`config.mk`:
```
export PLATFORM = ihp-sg13g2
export DESIGN_NAME = bcd_stopwatch_lapfifo_flat
export DESIGN_NICKNAME = d
export VERILOG_FILES = /design/src/rtl/bcd_stopwatch_lapfifo_if.sv /design/src/rtl/bcd_stopwatch_lapfifo.sv /design/src/flat_wrapper.sv
export SDC_FILE = /design/constraint.sdc
export NUM_CORES = 1
export LEC_CHECK = 0
export ABC_AREA = 1
export BUFFER_PORTS_ARGS = -buffer_cell sg13g2_buf_2
export CAP_MARGIN = 0
export CORE_MARGIN = 20
export CORE_UTILIZATION = 35
export CTS_CLUSTER_DIAMETER = 50
export DETAILED_ROUTE_END_ITERATION = 7
export PLACE_DENSITY = 0.64
export SETUP_SLACK_MARGIN = 0.4
export SYNTH_ARGS = -nofsm -noshare
export SYNTH_HDL_FRONTEND = slang
export SYNTH_SLANG_ARGS = --single-unit
```
`constraint.sdc`:
```
create_clock -name clk -period 4.1 [get_ports clk]
set_input_delay 0.82 -clock clk [delete_from_list [all_inputs] [get_ports clk]]
set_output_delay 0.82 -clock clk [all_outputs]
set_load 0.03 [all_outputs]
```
`src/rtl/bcd_stopwatch_lapfifo_if.sv`:
```
// Purpose : bundles the command, count and lap-FIFO signals of the BCD
//           stopwatch core into one interface.
// Modports: master - drives commands and pops laps, observes status
//           slave  - the stopwatch core itself
// Signals : start/stop/lap/clr/load/load_val/mode_down  commands
//           cnt/state/done                              counter status
//           lap_rd_en/lap_rd_data/lap_count/lap_empty/
//           lap_full/lap_ovf                            lap FIFO read side
interface bcd_stopwatch_lapfifo_if #(
   parameter int LAP_DEPTH = 8
);
   localparam int CNT_W = $clog2(LAP_DEPTH + 1);

   logic             start;
   logic             stop;
   logic             lap;
   logic             clr;
   logic             load;
   logic [23:0]      load_val;
   logic             mode_down;
   logic [23:0]      cnt;
   logic [1:0]       state;
   logic             done;
   logic             lap_rd_en;
   logic [23:0]      lap_rd_data;
   logic [CNT_W-1:0] lap_count;
   logic             lap_empty;
   logic             lap_full;
   logic             lap_ovf;

   modport master (
      output start, stop, lap, clr, load, load_val, mode_down, lap_rd_en,
      input  cnt, state, done, lap_rd_data, lap_count, lap_empty, lap_full, lap_ovf
   );

   modport slave (
      input  start, stop, lap, clr, load, load_val, mode_down, lap_rd_en,
      output cnt, state, done, lap_rd_data, lap_count, lap_empty, lap_full, lap_ovf
   );
endinterface

```
`src/rtl/bcd_stopwatch_lapfifo.sv`:
```
// Purpose : hh:mm:ss BCD stopwatch / countdown timer with a tick prescaler
//           and a show-ahead lap FIFO.
// Ports   : clk   - system clock, rising edge
//           rst_n - asynchronous active-low reset
//           bus   - bcd_stopwatch_lapfifo_if.slave (commands, count, status,
//                   lap FIFO pop handshake). Every output is a flop.
// Params  : TICK_DIV  - clk cycles per one-second tick (>=1)
//           LAP_DEPTH - lap FIFO entries (power of two, >=2)
module bcd_stopwatch_lapfifo #(
   parameter int TICK_DIV  = 50000000,
   parameter int LAP_DEPTH = 8
) (
   input logic                     clk,
   input logic                     rst_n,
   bcd_stopwatch_lapfifo_if.slave  bus
);

   localparam int PRE_W = (TICK_DIV > 1) ? $clog2(TICK_DIV) : 1;
   localparam int PTR_W = $clog2(LAP_DEPTH);
   localparam int CNT_W = $clog2(LAP_DEPTH + 1);
   localparam logic [PRE_W-1:0] PRE_MAX = PRE_W'(TICK_DIV - 1);
   localparam logic [CNT_W-1:0] DEPTH_C = CNT_W'(LAP_DEPTH);

   typedef enum logic [1:0] {
      ST_IDLE = 2'b00,
      ST_RUN  = 2'b01,
      ST_STOP = 2'b10
   } state_e;

   state_e           state_q, state_d;
   logic [23:0]      cnt_q, cnt_d;
   logic [PRE_W-1:0] presc_q, presc_d;
   logic             done_q, done_d;
   logic [PTR_W-1:0] wr_ptr_q, wr_ptr_d;
   logic [PTR_W-1:0] rd_ptr_q, rd_ptr_d;
   logic [CNT_W-1:0] count_q, count_d;
   logic             empty_q, full_q;
   logic             ovf_q, ovf_d;
   logic [23:0]      head_q, head_d;
   logic [23:0]      mem_q [LAP_DEPTH];

   logic             tick;
   logic             load_ok;
   logic             push_req;
   logic             push_ok;
   logic             pop_ok;

   // BCD +1 second with carries; 23:59:59 wraps to 00:00:00.
   function automatic logic [23:0] bcd_inc(input logic [23:0] v);
      logic [3:0] h_t, h_o, m_t, m_o, s_t, s_o;
      {h_t, h_o, m_t, m_o, s_t, s_o} = v;
      if (s_o != 4'd9) s_o = s_o + 4'd1;
      else begin
         s_o = 4'd0;
         if (s_t != 4'd5) s_t = s_t + 4'd1;
         else begin
            s_t = 4'd0;
            if (m_o != 4'd9) m_o = m_o + 4'd1;
            else begin
               m_o = 4'd0;
               if (m_t != 4'd5) m_t = m_t + 4'd1;
               else begin
                  m_t = 4'd0;
                  if (h_t == 4'd2 && h_o == 4'd3) begin
                     h_t = 4'd0;
                     h_o = 4'd0;
                  end else if (h_o == 4'd9) begin
                     h_o = 4'd0;
                     h_t = h_t + 4'd1;
                  end else begin
                     h_o = h_o + 4'd1;
                  end
               end
            end
         end
      end
      return {h_t, h_o, m_t, m_o, s_t, s_o};
   endfunction

   // BCD -1 second with borrows. Never called with 00:00:00, so the hour
   // borrow always has something to take from.
   function automatic logic [23:0] bcd_dec(input logic [23:0] v);
      logic [3:0] h_t, h_o, m_t, m_o, s_t, s_o;
      {h_t, h_o, m_t, m_o, s_t, s_o} = v;
      if (s_o != 4'd0) s_o = s_o - 4'd1;
      else begin
         s_o = 4'd9;
         if (s_t != 4'd0) s_t = s_t - 4'd1;
         else begin
            s_t = 4'd5;
            if (m_o != 4'd0) m_o = m_o - 4'd1;
            else begin
               m_o = 4'd9;
               if (m_t != 4'd0) m_t = m_t - 4'd1;
               else begin
                  m_t = 4'd5;
                  if (h_o != 4'd0) h_o = h_o - 4'd1;
                  else begin
                     h_o = 4'd9;
                     h_t = h_t - 4'd1;
                  end
               end
            end
         end
      end
      return {h_t, h_o, m_t, m_o, s_t, s_o};
   endfunction

   // A load is only meaningful if every digit is in range and hours <= 23.
   assign load_ok = ((bus.load_val[23:20] <  4'd2 && bus.load_val[19:16] <= 4'd9) ||
                     (bus.load_val[23:20] == 4'd2 && bus.load_val[19:16] <= 4'd3)) &&
                    bus.load_val[15:12] <= 4'd5 && bus.load_val[11:8] <= 4'd9 &&
                    bus.load_val[7:4]   <= 4'd5 && bus.load_val[3:0]  <= 4'd9;

   assign tick = (state_q == ST_RUN) && (presc_q == PRE_MAX);

   // Next-state for the counter FSM and the lap FIFO bookkeeping.
   always_comb begin
      state_d  = state_q;
      cnt_d    = cnt_q;
      presc_d  = presc_q;
      done_d   = done_q;
      wr_ptr_d = wr_ptr_q;
      rd_ptr_d = rd_ptr_q;
      count_d  = count_q;
      ovf_d    = ovf_q;
      push_req = 1'b0;
      push_ok  = 1'b0;
      pop_ok   = 1'b0;

      if (bus.clr) begin
         state_d  = ST_IDLE;
         cnt_d    = '0;
         presc_d  = '0;
         done_d   = 1'b0;
         wr_ptr_d = '0;
         rd_ptr_d = '0;
         count_d  = '0;
         ovf_d    = 1'b0;
      end else begin
         // A rejected load falls through so stop/start still act that cycle.
         if (bus.load && state_q != ST_RUN && load_ok) begin
            cnt_d   = bus.load_val;
            presc_d = '0;
            done_d  = 1'b0;
         end else begin
            case (state_q)
               ST_IDLE: begin
                  presc_d = '0;
                  if (bus.start && !bus.stop) state_d = ST_RUN;
               end
               ST_RUN: begin
                  if (tick) begin
                     presc_d = '0;
                     if (!bus.mode_down) begin
                        cnt_d = bcd_inc(cnt_q);
                     end else if (cnt_q == 24'h0) begin
                        done_d  = 1'b1;
                        state_d = ST_STOP;
                     end else begin
                        cnt_d = bcd_dec(cnt_q);
                     end
                  end else begin
                     presc_d = presc_q + PRE_W'(1);
                  end
                  if (bus.stop) state_d = ST_STOP;
               end
               ST_STOP: begin
                  if (bus.start && !bus.stop) begin
                     state_d = ST_RUN;
                     done_d  = 1'b0;
                  end
               end
               default: state_d = ST_IDLE;
            endcase
         end

         // A full FIFO still accepts a push when the head is popped alongside.
         push_req = bus.lap && (state_q != ST_IDLE);
         pop_ok   = bus.lap_rd_en && (count_q != '0);
         push_ok  = push_req && ((count_q != DEPTH_C) || pop_ok);
         if (push_req && !push_ok) ovf_d = 1'b1;
         if (push_ok) wr_ptr_d = wr_ptr_q + PTR_W'(1);
         if (pop_ok)  rd_ptr_d = rd_ptr_q + PTR_W'(1);
         case ({push_ok, pop_ok})
            2'b10:   count_d = count_q + CNT_W'(1);
            2'b01:   count_d = count_q - CNT_W'(1);
            default: count_d = count_q;
         endcase
      end

      // Registered show-ahead head: bypass the incoming word when it becomes
      // the only entry, since the memory write lands on the same edge.
      if (count_d == '0)              head_d = '0;
      else if (push_ok && count_d == CNT_W'(1)) head_d = cnt_q;
      else                            head_d = mem_q[rd_ptr_d];
   end

   // Control and status flops.
   always_ff @(posedge clk or negedge rst_n) begin
      if (!rst_n) begin
         state_q  <= ST_IDLE;
         cnt_q    <= '0;
         presc_q  <= '0;
         done_q   <= 1'b0;
         wr_ptr_q <= '0;
         rd_ptr_q <= '0;
         count_q  <= '0;
         empty_q  <= 1'b1;
         full_q   <= 1'b0;
         ovf_q    <= 1'b0;
         head_q   <= '0;
      end else begin
         state_q  <= state_d;
         cnt_q    <= cnt_d;
         presc_q  <= presc_d;
         done_q   <= done_d;
         wr_ptr_q <= wr_ptr_d;
         rd_ptr_q <= rd_ptr_d;
         count_q  <= count_d;
         empty_q  <= (count_d == '0);
         full_q   <= (count_d == DEPTH_C);
         ovf_q    <= ovf_d;
         head_q   <= head_d;
      end
   end

   // Lap storage needs no reset: it is only read while count_q is nonzero.
   always_ff @(posedge clk) begin
      if (push_ok) mem_q[wr_ptr_q] <= cnt_q;
   end

   assign bus.cnt         = cnt_q;
   assign bus.state       = state_q;
   assign bus.done        = done_q;
   assign bus.lap_rd_data = head_q;
   assign bus.lap_count   = count_q;
   assign bus.lap_empty   = empty_q;
   assign bus.lap_full    = full_q;
   assign bus.lap_ovf     = ovf_q;

endmodule

```
`src/flat_wrapper.sv`:
```
// flat-port wrapper written by rule: the top's interface ports become plain ports
module bcd_stopwatch_lapfifo_flat 
#(
   parameter int TICK_DIV  = 50000000,
   parameter int LAP_DEPTH = 8
)
  (clk, rst_n, bus_start, bus_stop, bus_lap, bus_clr, bus_load, bus_load_val, bus_mode_down, bus_lap_rd_en, bus_cnt, bus_state, bus_done, bus_lap_rd_data, bus_lap_count, bus_lap_empty, bus_lap_full, bus_lap_ovf);
  bcd_stopwatch_lapfifo_if #(.LAP_DEPTH(LAP_DEPTH)) bus_i ();
  input logic clk;
  input logic rst_n;
  input wire logic [$bits(bus_i.start)-1:0] bus_start;
  input wire logic [$bits(bus_i.stop)-1:0] bus_stop;
  input wire logic [$bits(bus_i.lap)-1:0] bus_lap;
  input wire logic [$bits(bus_i.clr)-1:0] bus_clr;
  input wire logic [$bits(bus_i.load)-1:0] bus_load;
  input wire logic [$bits(bus_i.load_val)-1:0] bus_load_val;
  input wire logic [$bits(bus_i.mode_down)-1:0] bus_mode_down;
  input wire logic [$bits(bus_i.lap_rd_en)-1:0] bus_lap_rd_en;
  output wire logic [$bits(bus_i.cnt)-1:0] bus_cnt;
  output wire logic [$bits(bus_i.state)-1:0] bus_state;
  output wire logic [$bits(bus_i.done)-1:0] bus_done;
  output wire logic [$bits(bus_i.lap_rd_data)-1:0] bus_lap_rd_data;
  output wire logic [$bits(bus_i.lap_count)-1:0] bus_lap_count;
  output wire logic [$bits(bus_i.lap_empty)-1:0] bus_lap_empty;
  output wire logic [$bits(bus_i.lap_full)-1:0] bus_lap_full;
  output wire logic [$bits(bus_i.lap_ovf)-1:0] bus_lap_ovf;
  assign bus_i.start = bus_start;
  assign bus_i.stop = bus_stop;
  assign bus_i.lap = bus_lap;
  assign bus_i.clr = bus_clr;
  assign bus_i.load = bus_load;
  assign bus_i.load_val = bus_load_val;
  assign bus_i.mode_down = bus_mode_down;
  assign bus_i.lap_rd_en = bus_lap_rd_en;
  assign bus_cnt = bus_i.cnt;
  assign bus_state = bus_i.state;
  assign bus_done = bus_i.done;
  assign bus_lap_rd_data = bus_i.lap_rd_data;
  assign bus_lap_count = bus_i.lap_count;
  assign bus_lap_empty = bus_i.lap_empty;
  assign bus_lap_full = bus_i.lap_full;
  assign bus_lap_ovf = bus_i.lap_ovf;
  bcd_stopwatch_lapfifo #(.TICK_DIV(TICK_DIV), .LAP_DEPTH(LAP_DEPTH)) u_core (.clk(clk), .rst_n(rst_n), .bus(bus_i));
endmodule
```
==> results of run 1 <==
layout by cell type, fill, tap and decap left out:
master / count
nand2_1: 314
or2_1: 1
nor2_2: 5
nor3_2: 4
nand3_1: 98
inv_4: 7
inv_1: 135
inv_2: 7
nand3b_1: 2
buf_1: 164
o21ai_1: 341
a221oi_1: 5
buf_2: 93
tiehi: 192
nor4_2: 1
and2_1: 3
xnor2_1: 14
buf_8: 17
nor3_1: 25
nor2_1: 98
a21o_1: 4
nand2b_1: 65
nand2_2: 31
nor4_1: 3
and3_1: 3
mux2_1: 2
buf_16: 52
nor2b_2: 22
dfrbpq_1: 282
nor2b_1: 15
nand4_1: 9
a21oi_1: 111
a22oi_1: 16
layer usage:
| metal | global-route usage (%) | vias to the layer above | part of all wire (%) |
|---|---|---|---|
| Metal4 | 0.182 | 0 | 2.0 |
| Metal5 | 0 | - | 0 |
| Metal1 | - | 6534 | - |
| Metal3 | 12.7 | 218 | 47 |
| Metal2 | 17.1 | 5730 | 51 |
worst max-delay path by stage:
stage / endpoint / slack (ns) / depth (start not counted)
after floorplan: u_core.bus.lap_rd_data[3]$_DFF_PN0_ / 2.01 / 14
after global placement: u_core.bus.lap_rd_data[7]$_DFF_PN0_ / 1.16 / 14
after detailed placement: u_core.bus.lap_rd_data[10]$_DFF_PN0_ / 1.09 / 14
after CTS: u_core.bus.lap_rd_data[11]$_DFF_PN0_ / 1.44 / 14
after global routing: u_core.bus.lap_rd_data[11]$_DFF_PN0_ / 1.18 / 14
final: u_core.bus.lap_rd_data[4]$_DFF_PN0_ / 1.44 / 14
registers in the layout, summed over array words and instances, names as in the netlist:
register	flops
u_core.bus.lap_full	1
u_core.presc_q	26
u_core.bus.state	2
u_core.bus.done	1
u_core.bus.lap_empty	1
u_core.rd_ptr_q	3
u_core.bus.cnt	24
u_core.bus.lap_count	4
u_core.mem_q	192
u_core.bus.lap_ovf	1
u_core.wr_ptr_q	3
u_core.bus.lap_rd_data	24
report_power, final:
part | internal, mW | switching, mW
Combinational | 0.730 | 1.27
Clock | 2.16 | 0.979
Sequential | 4.33 | 0.178
Total | 7.22 | 2.43
metrics by stage:
step,hold WS (ns),area (um^2)
5_1_grt,0.297,31300
3_3_place_gp,0.273,28400
4_1_cts,0.287,31300
3_5_place_dp,0.280,28400
2_1_floorplan,0.259,27500
6_report,0.283,31300
logic make-up after synthesis:
kind of cell              Yosys count
and+or+nand+nor                   699
AOI/OAI and AO/OA                 477
muxes                               2
DFF                               282
xor gates and xnor gates           14
buffers and inverters             261
other                               1
cell type report:
class / instances / area share (%)
clock buffer: 69 / 8.81
clock inverter: 20 / 0.481
inverter: 129 / 2.27
multi-input combinational: 1192 / 33.4
sequential: 282 / 44.1
tie: 192 / 4.45
timing repair buffer: 257 / 6.49
==> results.md, run 1 <==
- The final count of hold timing violations is 0.
- The initial antenna violation count is 0.
- Global routing used roughly 7.4% of the available tracks.
- The number of resized instances in the post-cts repair step is 0.
- The largest fanout of any net on the critical path is 8.
- The first global-routing pass estimated ~86 mm of wire.
- The largest family of logic cells by synthesized area is simple AND/OR/NAND/NOR gates.
- The final-layout setup total negative slack is 0 ns.
- The number of global-route vias before repair is about 13,000.
- For this configuration, the core starts out at a cell density of 35.7%.
- The type of the tightest min-delay check is flip-flop to flip-flop.
- The proportion of netlist area held by the largest area contributor is between 50 and 60%.
- The post-synthesis register bit count is roughly 280.
- The xor/xnor share of the synthesized area is less than 1%.
- The number of antenna diodes in the final layout is 0.
- The clock transition time at the flip-flop clock pins of the worst setup and hold paths is approximately 0.03 ns.
- By count the netlist is led by 341 x o21ai_1, 314 x nand2_1, 282 x dfrbpq_1, 126 x inv_1, 111 x a21oi_1.
- The number of buffers on the longest clock path is 3.
- Measured on the finished design, the core utilization comes to between 40% and 50%.
- Setup violations remaining at the end of the flow were counted as 0.
- The library cell with the largest summed area after synthesis is dfrbpq_1.
- The area of the core is roughly 0.073 mm^2.
- OpenSTA, run right after detailed placement, puts the worst setup slack at between 1 and 1.5 ns.
- The H-tree generated during clock tree synthesis spans 3 levels.
- The pin count of the biggest net entering global routing is 9.
- The primary flip-flop cell chosen by synthesis mapping is dfrbpq_1.
- The flow ran to the end, and the final reports show no timing, DRC or antenna violations.
- The number of nets with antenna violations after routing is 0.
- Broken down by cell family, the worst path's largest delay share belongs to simple AND/OR/NAND/NOR gates.
- The total DRC errors in the routed layout is 0.
- The clock sink count is approximately 280.
- The floorplan has 71 rows.
- The later pin in the worst-skew pair is clocked with a latency of around 0.33 ns.
- The endpoint identified for the worst register-to-register timing path is u_core.bus.lap_rd_data[4]$_DFF_PN0_.
- Across the routed clock network, the largest skew measured is between 0.015 and 0.02 ns.
- The max-capacitance violation count is 0.
- The time the final worst path needs with I/O delays and setup is around 2.7 ns.
- The number of pins exceeding their max-slew limit in the final report is 0.
- The type of the setup path with the least slack is primary input to flip-flop.
- Derived from the worst setup path, the maximum achievable clock frequency is around 380 MHz.
- The synthesized-area fraction occupied by ao, oa, aoi and oai cells is between 10% and 20%.
- The worst register-to-register path has a setup slack of about 1.6 ns.
- The routed wire length is 55.6 mm.
- In the finished design, the share of the clock period the worst path needs comes to 64.9%.
- The routed design uses 1.11 mm of Metal4 wire.
- The number of max-fanout violations in the final report is 0.
- The area of combinational cells with multiple inputs is between 0.01 and 0.015 mm^2.
- The cell count after synthesis is roughly 1,700.
- The horizontal die dimension is around 310 um.
- After detailed routing, the average wire length per cell comes to about 26 um.
- The root cell of the clock tree is buf_8.
- The path with the worst hold slack has its endpoint at u_core.presc_q[22]$_DFFE_PN0P_.
- The starting DRC count in detailed routing is approximately 620.
- The arrival time reported for the critical path endpoint is 2.87 ns.
- Yosys attributes the largest share of cell area to dfrbpq_1 53%, o21ai_1 12%, nand2_1 8.7%.
- The minimum setup slack in the final design is approximately 1.4 ns.
- On the critical path, the stage with the largest delay is an instance of nand3_1.
- In this run the static leakage power is roughly 2800 nW.
- The multiplexer area fraction after synthesis is less than 1%.
- The average size of a mapped cell is around 15 um^2.
- The start point of the critical path is bus_lap.
- The total via count in the routed design is 12,500.
- The headroom to the max-slew limit is roughly 82%.
- For the pin with the worst max-slew slack, the measured transition is 0.446 ns.
- The count of placed standard cells in the final layout, fillers left out is 2,141.
- The number of buffers added to fix hold violations after cts is 0.
- The number of post-CTS setup repair buffers is 0.
- Once placement completed, the tool counted placed cells totaling between 2,000 and 2,500.
- The cell count of the worst reg-to-reg path is 13.
- Summed over all nets, wire length on Metal3 after detailed routing comes to 26.0 mm.
- The area growth from synthesis to layout is 19.8%.
- The number of cells on the worst hold path is 1.
- The critical register-to-register path startpoint is u_core.bus.state[1]$_DFFE_PN0P_.
- a little over 90 I/O pins were placed.
- For this run, the post-layout net count is 2,143.
- The area of the mapped netlist is ~0.026 mm^2.
- The count of buffers inserted at the top-level ports is 90.
- The worst setup path is captured at a flip-flop.
- Setup repair after global routing left no endpoint under its margin.
- Dividing the detail-routed via count by the number of cells gives between 5 and 6.
- Routability-driven placement finished with a final weighted congestion of around 0.52.
- The post-synthesis share of cell area spent on and, or, nand and nor gates is around 22%.
- In the final layout, flip-flops and latches occupy 0.0138 mm^2.
- The TritonCTS clock tree is done.
- The number of buffers created by CTS is 56.
- The layout has 4,512 filler cells.
- The detailed router put a total of about 29 mm of wire on Metal2.
- Detailed placement finished with a half-perimeter wire length of between 40 and 50 mm.
- For this floorplan the total number of well-tap instances is 0.
- The worst hold path begins at u_core.presc_q[22]$_DFFE_PN0P_.
- The die covers between 0.09 and 0.1 mm^2.
- The worst endpoint required time is between 4 and 5 ns.
- Walking the worst path, the cells encountered are buf_2 -> o21ai_1 -> nand3_1 -> xnor2_1 -> nand3_1 -> nand2_1 -> nand2_2 -> nand2_1 -> nand3_1 -> nand2_2 -> buf_1 -> buf_1 -> nand2_2 -> nor2b_2.
- The longest individual stage delay on the worst path is 0.34 ns.
- Summing the sequential cell areas from Yosys gives between 50% and 60% of the chip area.
- The final total power is ~9.6 mW.
- The maximum ir drop on the vdd rail is between 8 and 9 mV.
- Power spread over the standard cell area amounts to 308 mW/mm^2.
- The share of final-layout standard cells stronger than drive strength 1 is approximately 11%.
- o21ai_1 is the most common cell in the netlist.
- The die span in y is ~310 um.
- The aggregate global routing overflow is 0.
- The category of the worst setup path launch point is a primary input.
- After synthesis, the netlist uses 33 different library cells.
- The number of optimization iterations in the first detailed-route pass is 4.
- Together, buffers and inverters on the worst path number 3.
- The number of warnings issued by yosys is 1.
No activity file was read; power rests on OpenSTA's default activity.
==> run 2: changes to the inputs <==
--- a/config.mk
+++ b/config.mk
@@ -5,14 +5,14 @@
 export SDC_FILE = /design/constraint.sdc
 export NUM_CORES = 1
 export LEC_CHECK = 0
-export ABC_AREA = 1
+export ABC_AREA = 0
 export BUFFER_PORTS_ARGS = -buffer_cell sg13g2_buf_2
 export CAP_MARGIN = 0
 export CORE_MARGIN = 20
 export CORE_UTILIZATION = 35
 export CTS_CLUSTER_DIAMETER = 50
 export DETAILED_ROUTE_END_ITERATION = 7
-export PLACE_DENSITY = 0.64
+export PLACE_DENSITY = 0.65
 export SETUP_SLACK_MARGIN = 0.4
 export SYNTH_ARGS = -nofsm -noshare
 export SYNTH_HDL_FRONTEND = slang
==> constraint.sdc (replaced) <==
create_clock -name clk -period 2.2 [get_ports clk]
set_input_delay 0.44 -clock clk [delete_from_list [all_inputs] [get_ports clk]]
set_output_delay 0.44 -clock clk [all_outputs]
set_load 0.03 [all_outputs]
==> run 2 against run 1 <==
Net effect:
- non-clock buffer count rose by 112
- wire length rose by 22%
- via count rose by 12%
==> results.md, run 2 <==
- The flow ran to the end, and the final reports show no timing, DRC or antenna violations.
- The number of buffers created by CTS is 54 (-3.6%).
- The standard-cell row count is 75 (+5.6%).
- The number of max-fanout violations in the final report is 0 (unchanged).
- The standby leakage power is 3130 nW (+13%).
- The slew of the pin with the lowest slew margin came to 0.439 ns (-0.00741 ns).
- The part of the power in combinational logic is 7.2% (-13 points).
- The critical register-to-register path startpoint is u_core.bus.lap_count[0]$_DFF_PN0_.
- The number of pins exceeding their max-slew limit in the final report was 0 (unchanged).
- The initial antenna violation count is 0 (unchanged).
- Setup repair after global routing could not meet its margin everywhere.
- The register-to-register path setup slack is 0.45 ns (-1.14 ns).
- The number of nets with antenna violations after routing is 0 (unchanged).
- The final-layout setup total negative slack is 0 ns (unchanged).
- The sequential area share after synthesis was 47.1% (-5.7 points).
- The area of the die was 0.109 mm^2 (+11%).
- The xor/xnor share of the synthesized area is 1.39% (+0.61 points).
- The clock sink count was 282 (unchanged).
- The top cell types in the final layout, fill and taps aside, are 280 x dfrbpq_1, 210 x mux2_1, 194 x buf_1, 192 x tiehi, 182 x o21ai_1.
- The critical register-to-register path endpoint is u_core.bus.lap_rd_data[15]$_DFF_PN0_.
- The cell count after synthesis came to 1,748 (+0.69%).
- The cell count of the worst reg-to-reg path came to 12 (-1).
- The number of library cell types mapped by synthesis was 37 (+12%).
- The category of the worst setup path launch point is a flip-flop.
- The clock transition time at the flip-flop clock pins of the worst setup and hold paths came to 0.02 ns (about the same).
- The area growth from synthesis to layout is 19.7% (about the same).
- The aggregate global routing overflow came to 0 (unchanged).
- The area of the mapped netlist is 0.0293 mm^2 (+12%).
- The die span in y is 329 um (+5.2%).
- The number of diodes is 0 (unchanged).
- The pin count of the biggest net entering global routing is 9 (unchanged).
- After layout, the worst path uses around four fifths of the clock period.
- The maximum ir drop on the vdd rail is 6.75 mV (-19%).
- The number of optimization iterations in the first detailed-route pass came to 4 (unchanged).
- The total DRC errors in the routed layout is 0 (unchanged).
- The initial standard-cell utilization of the core was 35.8% (+0.081 points).
- In this run the clock root is driven by a buf_16.
- The net load switching power is 2.56 mW (+5.4%).
- The clock network latency to the later pin of the worst-skew pair was 0.28 ns (-0.05 ns).
- The proportion of power drawn by flip-flops and latches is 50.3% (+3.6 points).
- For the finished layout, the period the worst path requires is about 1.8 ns.
- The worst endpoint required time is 2.31 ns (-2.00 ns).
- In the post-synthesis netlist, the biggest area contributors are dfrbpq_1 47%, mux2_1 13%, o21ai_1 5.6%.
- After synthesis, the largest family of logic cells by area is simple AND/OR/NAND/NOR gates.
- The count of placed standard cells in the final layout, fillers left out is 2,190 (+2.3%).
- The area of the core is 0.0819 mm^2 (+12%).
- The final RePlAce weighted congestion was 0.519 (-0.52%).
- The most frequent standard cell in the layout excluding fill and tap cells is dfrbpq_1.
- Sorting the synthesized cells by how often they occur yields 282 x dfrbpq_1, 210 x mux2_1, 182 x o21ai_1, 152 x nor2_1, 98 x nand2_1.
- The total number of H-tree levels came to 3 (unchanged).
- The start point of the worst min-delay path is u_core.mem_q[6][18]$_DFFE_PP_.
- dfrbpq_1 is the most common cell in the netlist.
- The average size of a mapped cell is 16.8 um^2 (+11%).
- The final worst clock skew is 0.00871 ns (-0.00884 ns).
- The synthesized-area fraction occupied by ao, oa, aoi and oai cells is 11.8% (-5.0 points).
- The relative contribution of the clock network to total power is 42.6% (+10 points).
- The worst setup path is captured at a flip-flop.
- The tap cell count is 0 (unchanged).
- The wire length of the first global-routing pass was 101 mm (+17%).
- The number of global-route vias before repair came to 13,900 (+8.2%).
- The largest total area in the synthesized netlist belongs to dfrbpq_1.
- The headroom to the max-slew limit was 82.5% (+0.30 points).
- By startpoint and endpoint, the worst setup path is classified as flip-flop to flip-flop.
- The count of final setup violators is 0 (unchanged).
- The proportion of netlist area held by the largest area contributor is 47.1% (-5.7 points).
- The routed length per placed instance came to 30.9 um (+19%).
- More flip-flops sit in one register than any other, and that register is u_core.mem_q.
- The power density normalized to cell area is 405 mW/mm^2 (+31%).
- The largest fanout of any net on the critical path came to 7 (-1).
- The max-capacitance violation count is 0 (unchanged).
- The number of vias per cell after detailed routing was 6.39 (+9.5%).
- The count of buffers inserted at the top-level ports is 90 (unchanged).
- The post-synthesis register bit count came to 282 (unchanged).
- The share of final-layout standard cells stronger than drive strength 1 was 13.7% (+2.6 points).
- The number of inserted filler cells in the final layout is 4,942 (+9.5%).
- The switching portion of total power is 18.0% (-7.2 points).
- The routed wire length was 67.6 mm (+22%).
- The number of cells on the worst hold path is 2 (+1).
- The most used flip-flop cell after synthesis is dfrbpq_1.
- The net count reported at finish was 2,191 (+2.2%).
- The number of warnings issued by yosys is 1 (unchanged).
- The arrival time reported for the critical path endpoint is 1.86 ns (-1.01 ns).
- The detailed placement HPWL came to 51.3 mm (+19%).
- The TritonCTS clock tree is done.
- Timing would allow up to ~570 MHz.
- The internal power contribution is 11.7 mW (+61%).
- The largest registers in the layout are u_core.mem_q: 192 flops, u_core.presc_q: 26 flops.
- The number of buffers on the longest clock path is 3 (unchanged).
- The post-synthesis share of cell area spent on and, or, nand and nor gates is 18.4% (-3.8 points).
- The final count of hold timing violations is 0 (unchanged).
- The number of flip-flops under the largest register name is 192 (unchanged).
- The number of cells in the design after placement is 2,070 (+0.88%).
- The starting DRC count in detailed routing is 754 (+21%).
- The global-route total usage across every layer is 7.95% (+0.58 points).
- The horizontal die dimension is 329 um (+5.2%).
- The type of the tightest min-delay check is flip-flop to flip-flop.
- The multiplexer area fraction after synthesis was 13.0% (+13 points).
- The end of the worst hold path is u_core.mem_q[6][18]$_DFFE_PP_.
- The top-level I/O count was 91 (unchanged).
- The total via count in the routed design was 14,000 (+12%).
## run 2: per-stage QoR
| stage | hold WS [ns] | setup slack, ns | utilization, % | area, um^2 | total power [mW] |
|---|---|---|---|---|---|
| 2_1_floorplan | 0.260 | 0.566 | - | 30700 | 7.82 |
| 3_3_place_gp | 0.273 | 0.189 | 38.6 | 31600 | 8.12 |
| 3_5_place_dp | 0.276 | 0.162 | 38.6 | 31600 | 8.14 |
| 4_1_cts | 0.283 | 0.373 | 42.4 | 34700 | 14.2 |
| 5_1_grt | 0.294 | 0.349 | 42.9 | 35100 | 14.6 |
| 6_report | 0.279 | 0.447 | 42.9 | 35100 | 14.2 |
## run 2: critical path, stage by stage (launching register included)
cell and delay, ns:
dfrbpq_1 0.18, buf_2 0.13, nor4_2 0.11, buf_2 0.14
buf_2 0.12, nor2_1 0.06, buf_2 0.13, buf_2 0.13
a21oi_1 0.08, nor2_1 0.05, a221oi_1 0.14, a21oi_1 0.11
a221oi_1 0.20
## run 2: cell type report
type	instances	area (um^2)	share of cell area (%)
timing repair buffer	369	3240	9.23
sequential	282	13800	39.4
clock inverter	24	167	0.475
inverter	71	394	1.12
multi-input combinational	1188	13200	37.7
clock buffer	64	2860	8.14
tie	192	1390	3.97
## run 2: timing repair
action,4_1_cts,5_1_grt
setup endpoints to repair,31,62
gates resized for setup,15,40
pin swaps,5,12
hold buffers,0,0
setup buffers,5,27
## run 2: cell families (layout without fill, tap and decap cells)
kind of cell | Yosys count | count (layout)
DFF | 282 | 282
xor gates and xnor gates | 28 | 28
AOI/OAI and AO/OA | 358 | 358
other | 1 | 192
and+or+nand+nor | 592 | 592
buffers and inverters | 277 | 528
muxes | 210 | 210
## run 2: worst max-delay path by stage
stage	start	end	slack, ns	cells past startpoint
3_3_place_gp	bus_lap	u_core.bus.lap_rd_data[18]$_DFF_PN0_	0.19	11
5_1_grt	u_core.bus.lap_count[0]$_DFF_PN0_	u_core.bus.lap_rd_data[15]$_DFF_PN0_	0.35	12
6_report	u_core.bus.lap_count[0]$_DFF_PN0_	u_core.bus.lap_rd_data[15]$_DFF_PN0_	0.45	12
3_5_place_dp	bus_lap	u_core.bus.lap_rd_data[5]$_DFF_PN0_	0.16	10
4_1_cts	u_core.bus.lap_count[0]$_DFF_PN0_	u_core.bus.lap_rd_data[15]$_DFF_PN0_	0.37	10
2_1_floorplan	u_core.bus.lap_count[0]$_DFF_PN0_	u_core.bus.lap_rd_data[7]$_DFF_PN0_	0.57	12
## run 2: layer usage
metal | track usage (%) | up-vias | routed length, um
Metal3 | 13.4 | 481 | 31600
Metal5 | 0 | - | 5
Metal1 | - | 6981 | -
Metal4 | 0.550 | 2 | 3020
Metal2 | 18.4 | 6520 | 32900
## run 2: power by group through the flow
stage | Combinational [mW] | Sequential [mW] | Clock, mW
after floorplan | 0.616 | 7.21 | 0
after global placement | 0.920 | 7.20 | 0
after detailed placement | 0.940 | 7.20 | 0
after CTS | 0.956 | 7.15 | 6.08
after global routing | 1.11 | 7.15 | 6.29
final | 1.02 | 7.15 | 6.06
==> run 3: changes to the inputs <==
--- a/config.mk
+++ b/config.mk
@@ -12,7 +12,7 @@
 export CORE_UTILIZATION = 35
 export CTS_CLUSTER_DIAMETER = 50
 export DETAILED_ROUTE_END_ITERATION = 7
-export PLACE_DENSITY = 0.65
+export PLACE_DENSITY = 0.63
 export SETUP_SLACK_MARGIN = 0.4
 export SYNTH_ARGS = -nofsm -noshare
 export SYNTH_HDL_FRONTEND = slang
==> constraint.sdc (replaced) <==
create_clock -name clk -period 1.75 [get_ports clk]
set_input_delay 0.35 -clock clk [delete_from_list [all_inputs] [get_ports clk]]
set_output_delay 0.35 -clock clk [all_outputs]
set_load 0.03 [all_outputs]
==> run 3 against run 2 <==
Net effect:
- power rose by 28%
- register-to-register slack got worse by 0.30 ns
- core utilization rose by 6.5 points
- sequential power rose by 26%
- global-route usage rose by 0.63 points
- clock skew rose by 0.0021 ns
- sequential cell count did not move
- critical endpoint is now u_core.bus.lap_rd_data[3]$_DFF_PN0_
- largest cell class is now multi-input gates
==> results.md, run 3 (same netlist as run 2, synthesis figures left out) <==
- The number of buffers created by CTS is 57 (+5.6%).
- The area of the die was 0.109 mm^2 (unchanged).
- The worst endpoint required time is 1.91 ns (-0.40 ns).
- The area of the core is 0.0819 mm^2 (unchanged).
- The final standard cell utilization of the core came to 49.3% (+6.5 points).
- The portion of the clock cycle consumed by the worst path in the final layout is 91.4% (+12 points).
- The starting DRC count in detailed routing is 930 (+23%).
- The final count of hold timing violations is 0 (unchanged).
- The routed wire length is 75.1 mm (+11%).
- The number of diodes came to 0 (unchanged).
- The clock network latency to the later pin of the worst-skew pair is 0.28 ns (about the same).
- The aggregate global routing overflow is 0 (unchanged).
- The proportion of power drawn by flip-flops and latches is 49.5% (-0.8 points).
- The final RePlAce weighted congestion is 0.519 (unchanged).
- Traced cell by cell, the critical path runs through or4_1 -> buf_8 -> buf_2 -> nand2_2 -> buf_8 -> nand3_1 -> buf_4 -> buf_8 -> o21ai_1 -> nor4_2 -> nor3_2 -> nor3_2.
- In the layout the commonest cells are 251 x dfrbpq_1, 229 x buf_1, 210 x mux2_1, 192 x tiehi, 182 x o21ai_1.
- The number of optimization iterations in the first detailed-route pass is 5 (+1).
- The die span in y came to 329 um (unchanged).
- The count of buffers inserted at the top-level ports is 90 (unchanged).
- The wire length of the first global-routing pass is 109 mm (+7.4%).
- The minimum setup slack in the final design was 0.151 ns (-0.296 ns).
- The net load switching power is 3.35 mW (+31%).
- The power density normalized to cell area is 449 mW/mm^2 (+11%).
- The worst slack at placement is -0.142 ns (-0.304 ns).
- The number of pins exceeding their max-slew limit in the final report is 0 (unchanged).
- The routed length per placed instance was 31.5 um (+2.0%).
- The share of final-layout standard cells stronger than drive strength 1 is 26.2% (+12 points).
- The largest registers in the layout are u_core.mem_q: 192 flops, u_core.presc_q: 26 flops.
- From synthesis to final layout, the design area changed by 37.8%.
- The pin count of the biggest net entering global routing was 9 (unchanged).
- The final worst clock skew was 0.0108 ns (+0.00213 ns).
- The horizontal die dimension is 329 um (unchanged).
- The top-level I/O count is 91 (unchanged).
- The combined buffer and inverter count along the critical path is 5 (unchanged).
- The detailed placement HPWL was 53.4 mm (+4.0%).
- The register with the most flip-flops in the final layout is u_core.mem_q.
- The standard-cell row count came to 75 (unchanged).
- Among cell families on the critical path, the largest total delay comes from simple AND/OR/NAND/NOR gates.
- The tap cell count is 0 (unchanged).
- The number of buffers on the longest clock path was 3 (unchanged).
- The clock transition time at the flip-flop clock pins of the worst setup and hold paths is 0.02 ns (about the same).
- The worst setup path is launched from a flip-flop.
- The number of max-fanout violations in the final report is 0 (unchanged).
- The kind of end point of the critical path is a flip-flop.
- The path class of the tightest hold or removal check is primary input to flip-flop.
- The count of placed standard cells in the final layout, fillers left out is 2,386 (+8.9%).
- The initial standard-cell utilization of the core is 35.8% (unchanged).
- The count of final setup violators was 0 (unchanged).
- The final-layout setup total negative slack was 0 ns (unchanged).
- The part of the power in combinational logic is 9.0% (+1.8 points).
- The maximum achievable frequency came to 625 MHz (+9.6%).
- The longest individual stage delay on the worst path is 0.22 ns (+0.02 ns).
- The largest fanout of any net on the critical path is 7 (unchanged).
- The number of nets with antenna violations after routing is 0 (unchanged).
- The maximum ir drop on the vdd rail is 7.24 mV (+7.2%).
- The final total power came to 18.1 mW (+28%).
- For this design, the slowest cell found on the critical path is or4_1.
- The number of global-route vias before repair is 14,800 (+6.4%).
- The flow ran to the end, and the final reports show no timing, DRC or antenna violations.
- The number of vias per cell after detailed routing is 6.27 (-1.8%).
- The most frequent standard cell in the layout excluding fill and tap cells is dfrbpq_1.
- Setup repair after global routing could not meet its margin everywhere.
- The net count reported at finish came to 2,387 (+8.9%).
- The number of flip-flops under the largest register name is 192 (unchanged).
- The cell that appears most often on the critical path is buf_8.
- The standby leakage power is 2940 nW (-6.0%).
- The slew of the pin with the lowest slew margin is 0.290 ns (-0.149 ns).
- The global-route total usage across every layer is 8.58% (+0.63 points).
- The total number of H-tree levels came to 3 (unchanged).
- The switching portion of total power came to 18.4% (+0.46 points).
- The TritonCTS clock tree is done.
- The total DRC errors in the routed layout is 0 (unchanged).
- The time the final worst path needs with I/O delays and setup is 1.60 ns (-0.154 ns).
- The relative contribution of the clock network to total power was 41.5% (-1.1 points).
- The arrival time reported for the critical path endpoint is 1.76 ns (-0.10 ns).
- The type of the setup path with the least slack is flip-flop to flip-flop.
- The number of cells in the design after placement is 2,116 (+2.2%).
- The total via count in the routed design was 15,000 (+6.9%).
- The initial antenna violation count is 0 (unchanged).
- The max-capacitance violation count was 0 (unchanged).
- The clock sink count is 282 (unchanged).
- The internal power contribution is 14.8 mW (+27%).
- The headroom to the max-slew limit came to 88.4% (+5.9 points).
- The root cell of the clock tree is buf_16.
## run 3: worst register-to-register path, stage by stage, from the launching register on
cell	delay, ns
dfrbpq_2	0.19
or4_1	0.22
buf_8	0.10
buf_2	0.08
nand2_2	0.06
buf_8	0.10
nand3_1	0.13
buf_4	0.13
buf_8	0.08
o21ai_1	0.14
nor4_2	0.08
nor3_2	0.11
nor3_2	0.05
## run 3: worst paths after layout
path,start,to,slack [ns],depth (start not counted)
hold reg to reg,u_core.bus.lap_ovf$_DFFE_PN0P_,u_core.bus.lap_ovf$_DFFE_PN0P_,0.28,2
max in group asynchronous,rst_n,u_core.bus.lap_rd_data[5]$_DFF_PN0_,0.79,3
hold / removal,bus_load_val[10],u_core.bus.cnt[10]$_DFFE_PN0P_,0.27,3
min in group asynchronous,rst_n,u_core.bus.lap_rd_data[7]$_DFF_PN0_,0.39,1
setup reg to reg,u_core.bus.lap_count[3]$_DFF_PN0_,u_core.bus.lap_rd_data[3]$_DFF_PN0_,0.15,12
setup / recovery,u_core.bus.lap_count[3]$_DFF_PN0_,u_core.bus.lap_rd_data[3]$_DFF_PN0_,0.15,12
## run 3: stage by stage
stage / hold slack [ns] / area, um^2
floorplan: 0.260 / 31400
global placement: 0.273 / 32500
detailed placement: 0.276 / 32500
CTS: 0.226 / 38600
global route: 0.226 / 40400
finish: 0.273 / 40400
## run 3: layout make-up
| cell class | instances | area, um^2 |
|---|---|---|
| multi-input cells | 1188 | 14000 |
| tie cells | 192 | 1390 |
| fillers | 4518 | 41500 |
| clock inverters | 25 | 185 |
| repair buffers | 562 | 7690 |
| inverters | 71 | 417 |
| flip-flops and latches | 282 | 13900 |
| clock buffers | 66 | 2810 |
## run 3: power groups by stage
stage	registers (mW)	logic (mW)	clock network, mW
floorplan	9.06	0.814	0
global placement	9.06	1.25	0
detailed placement	9.06	1.26	0
CTS	8.99	1.48	7.56
global route	9.00	1.76	7.83
finish	8.99	1.63	7.53
## run 3: repair_timing
action                                  4_1_cts  5_1_grt
hold buffers                                  0        0
pin swaps                                   114       90
gates resized for setup                     279      193
endpoints found under the setup margin      272      278
setup buffers                               137       42
## run 3: routing by layer
metal   wire [um]  track usage, %
Metal4       3750           0.114
Metal5          9               0
Metal3      32800            14.1
Metal2      38500            20.7
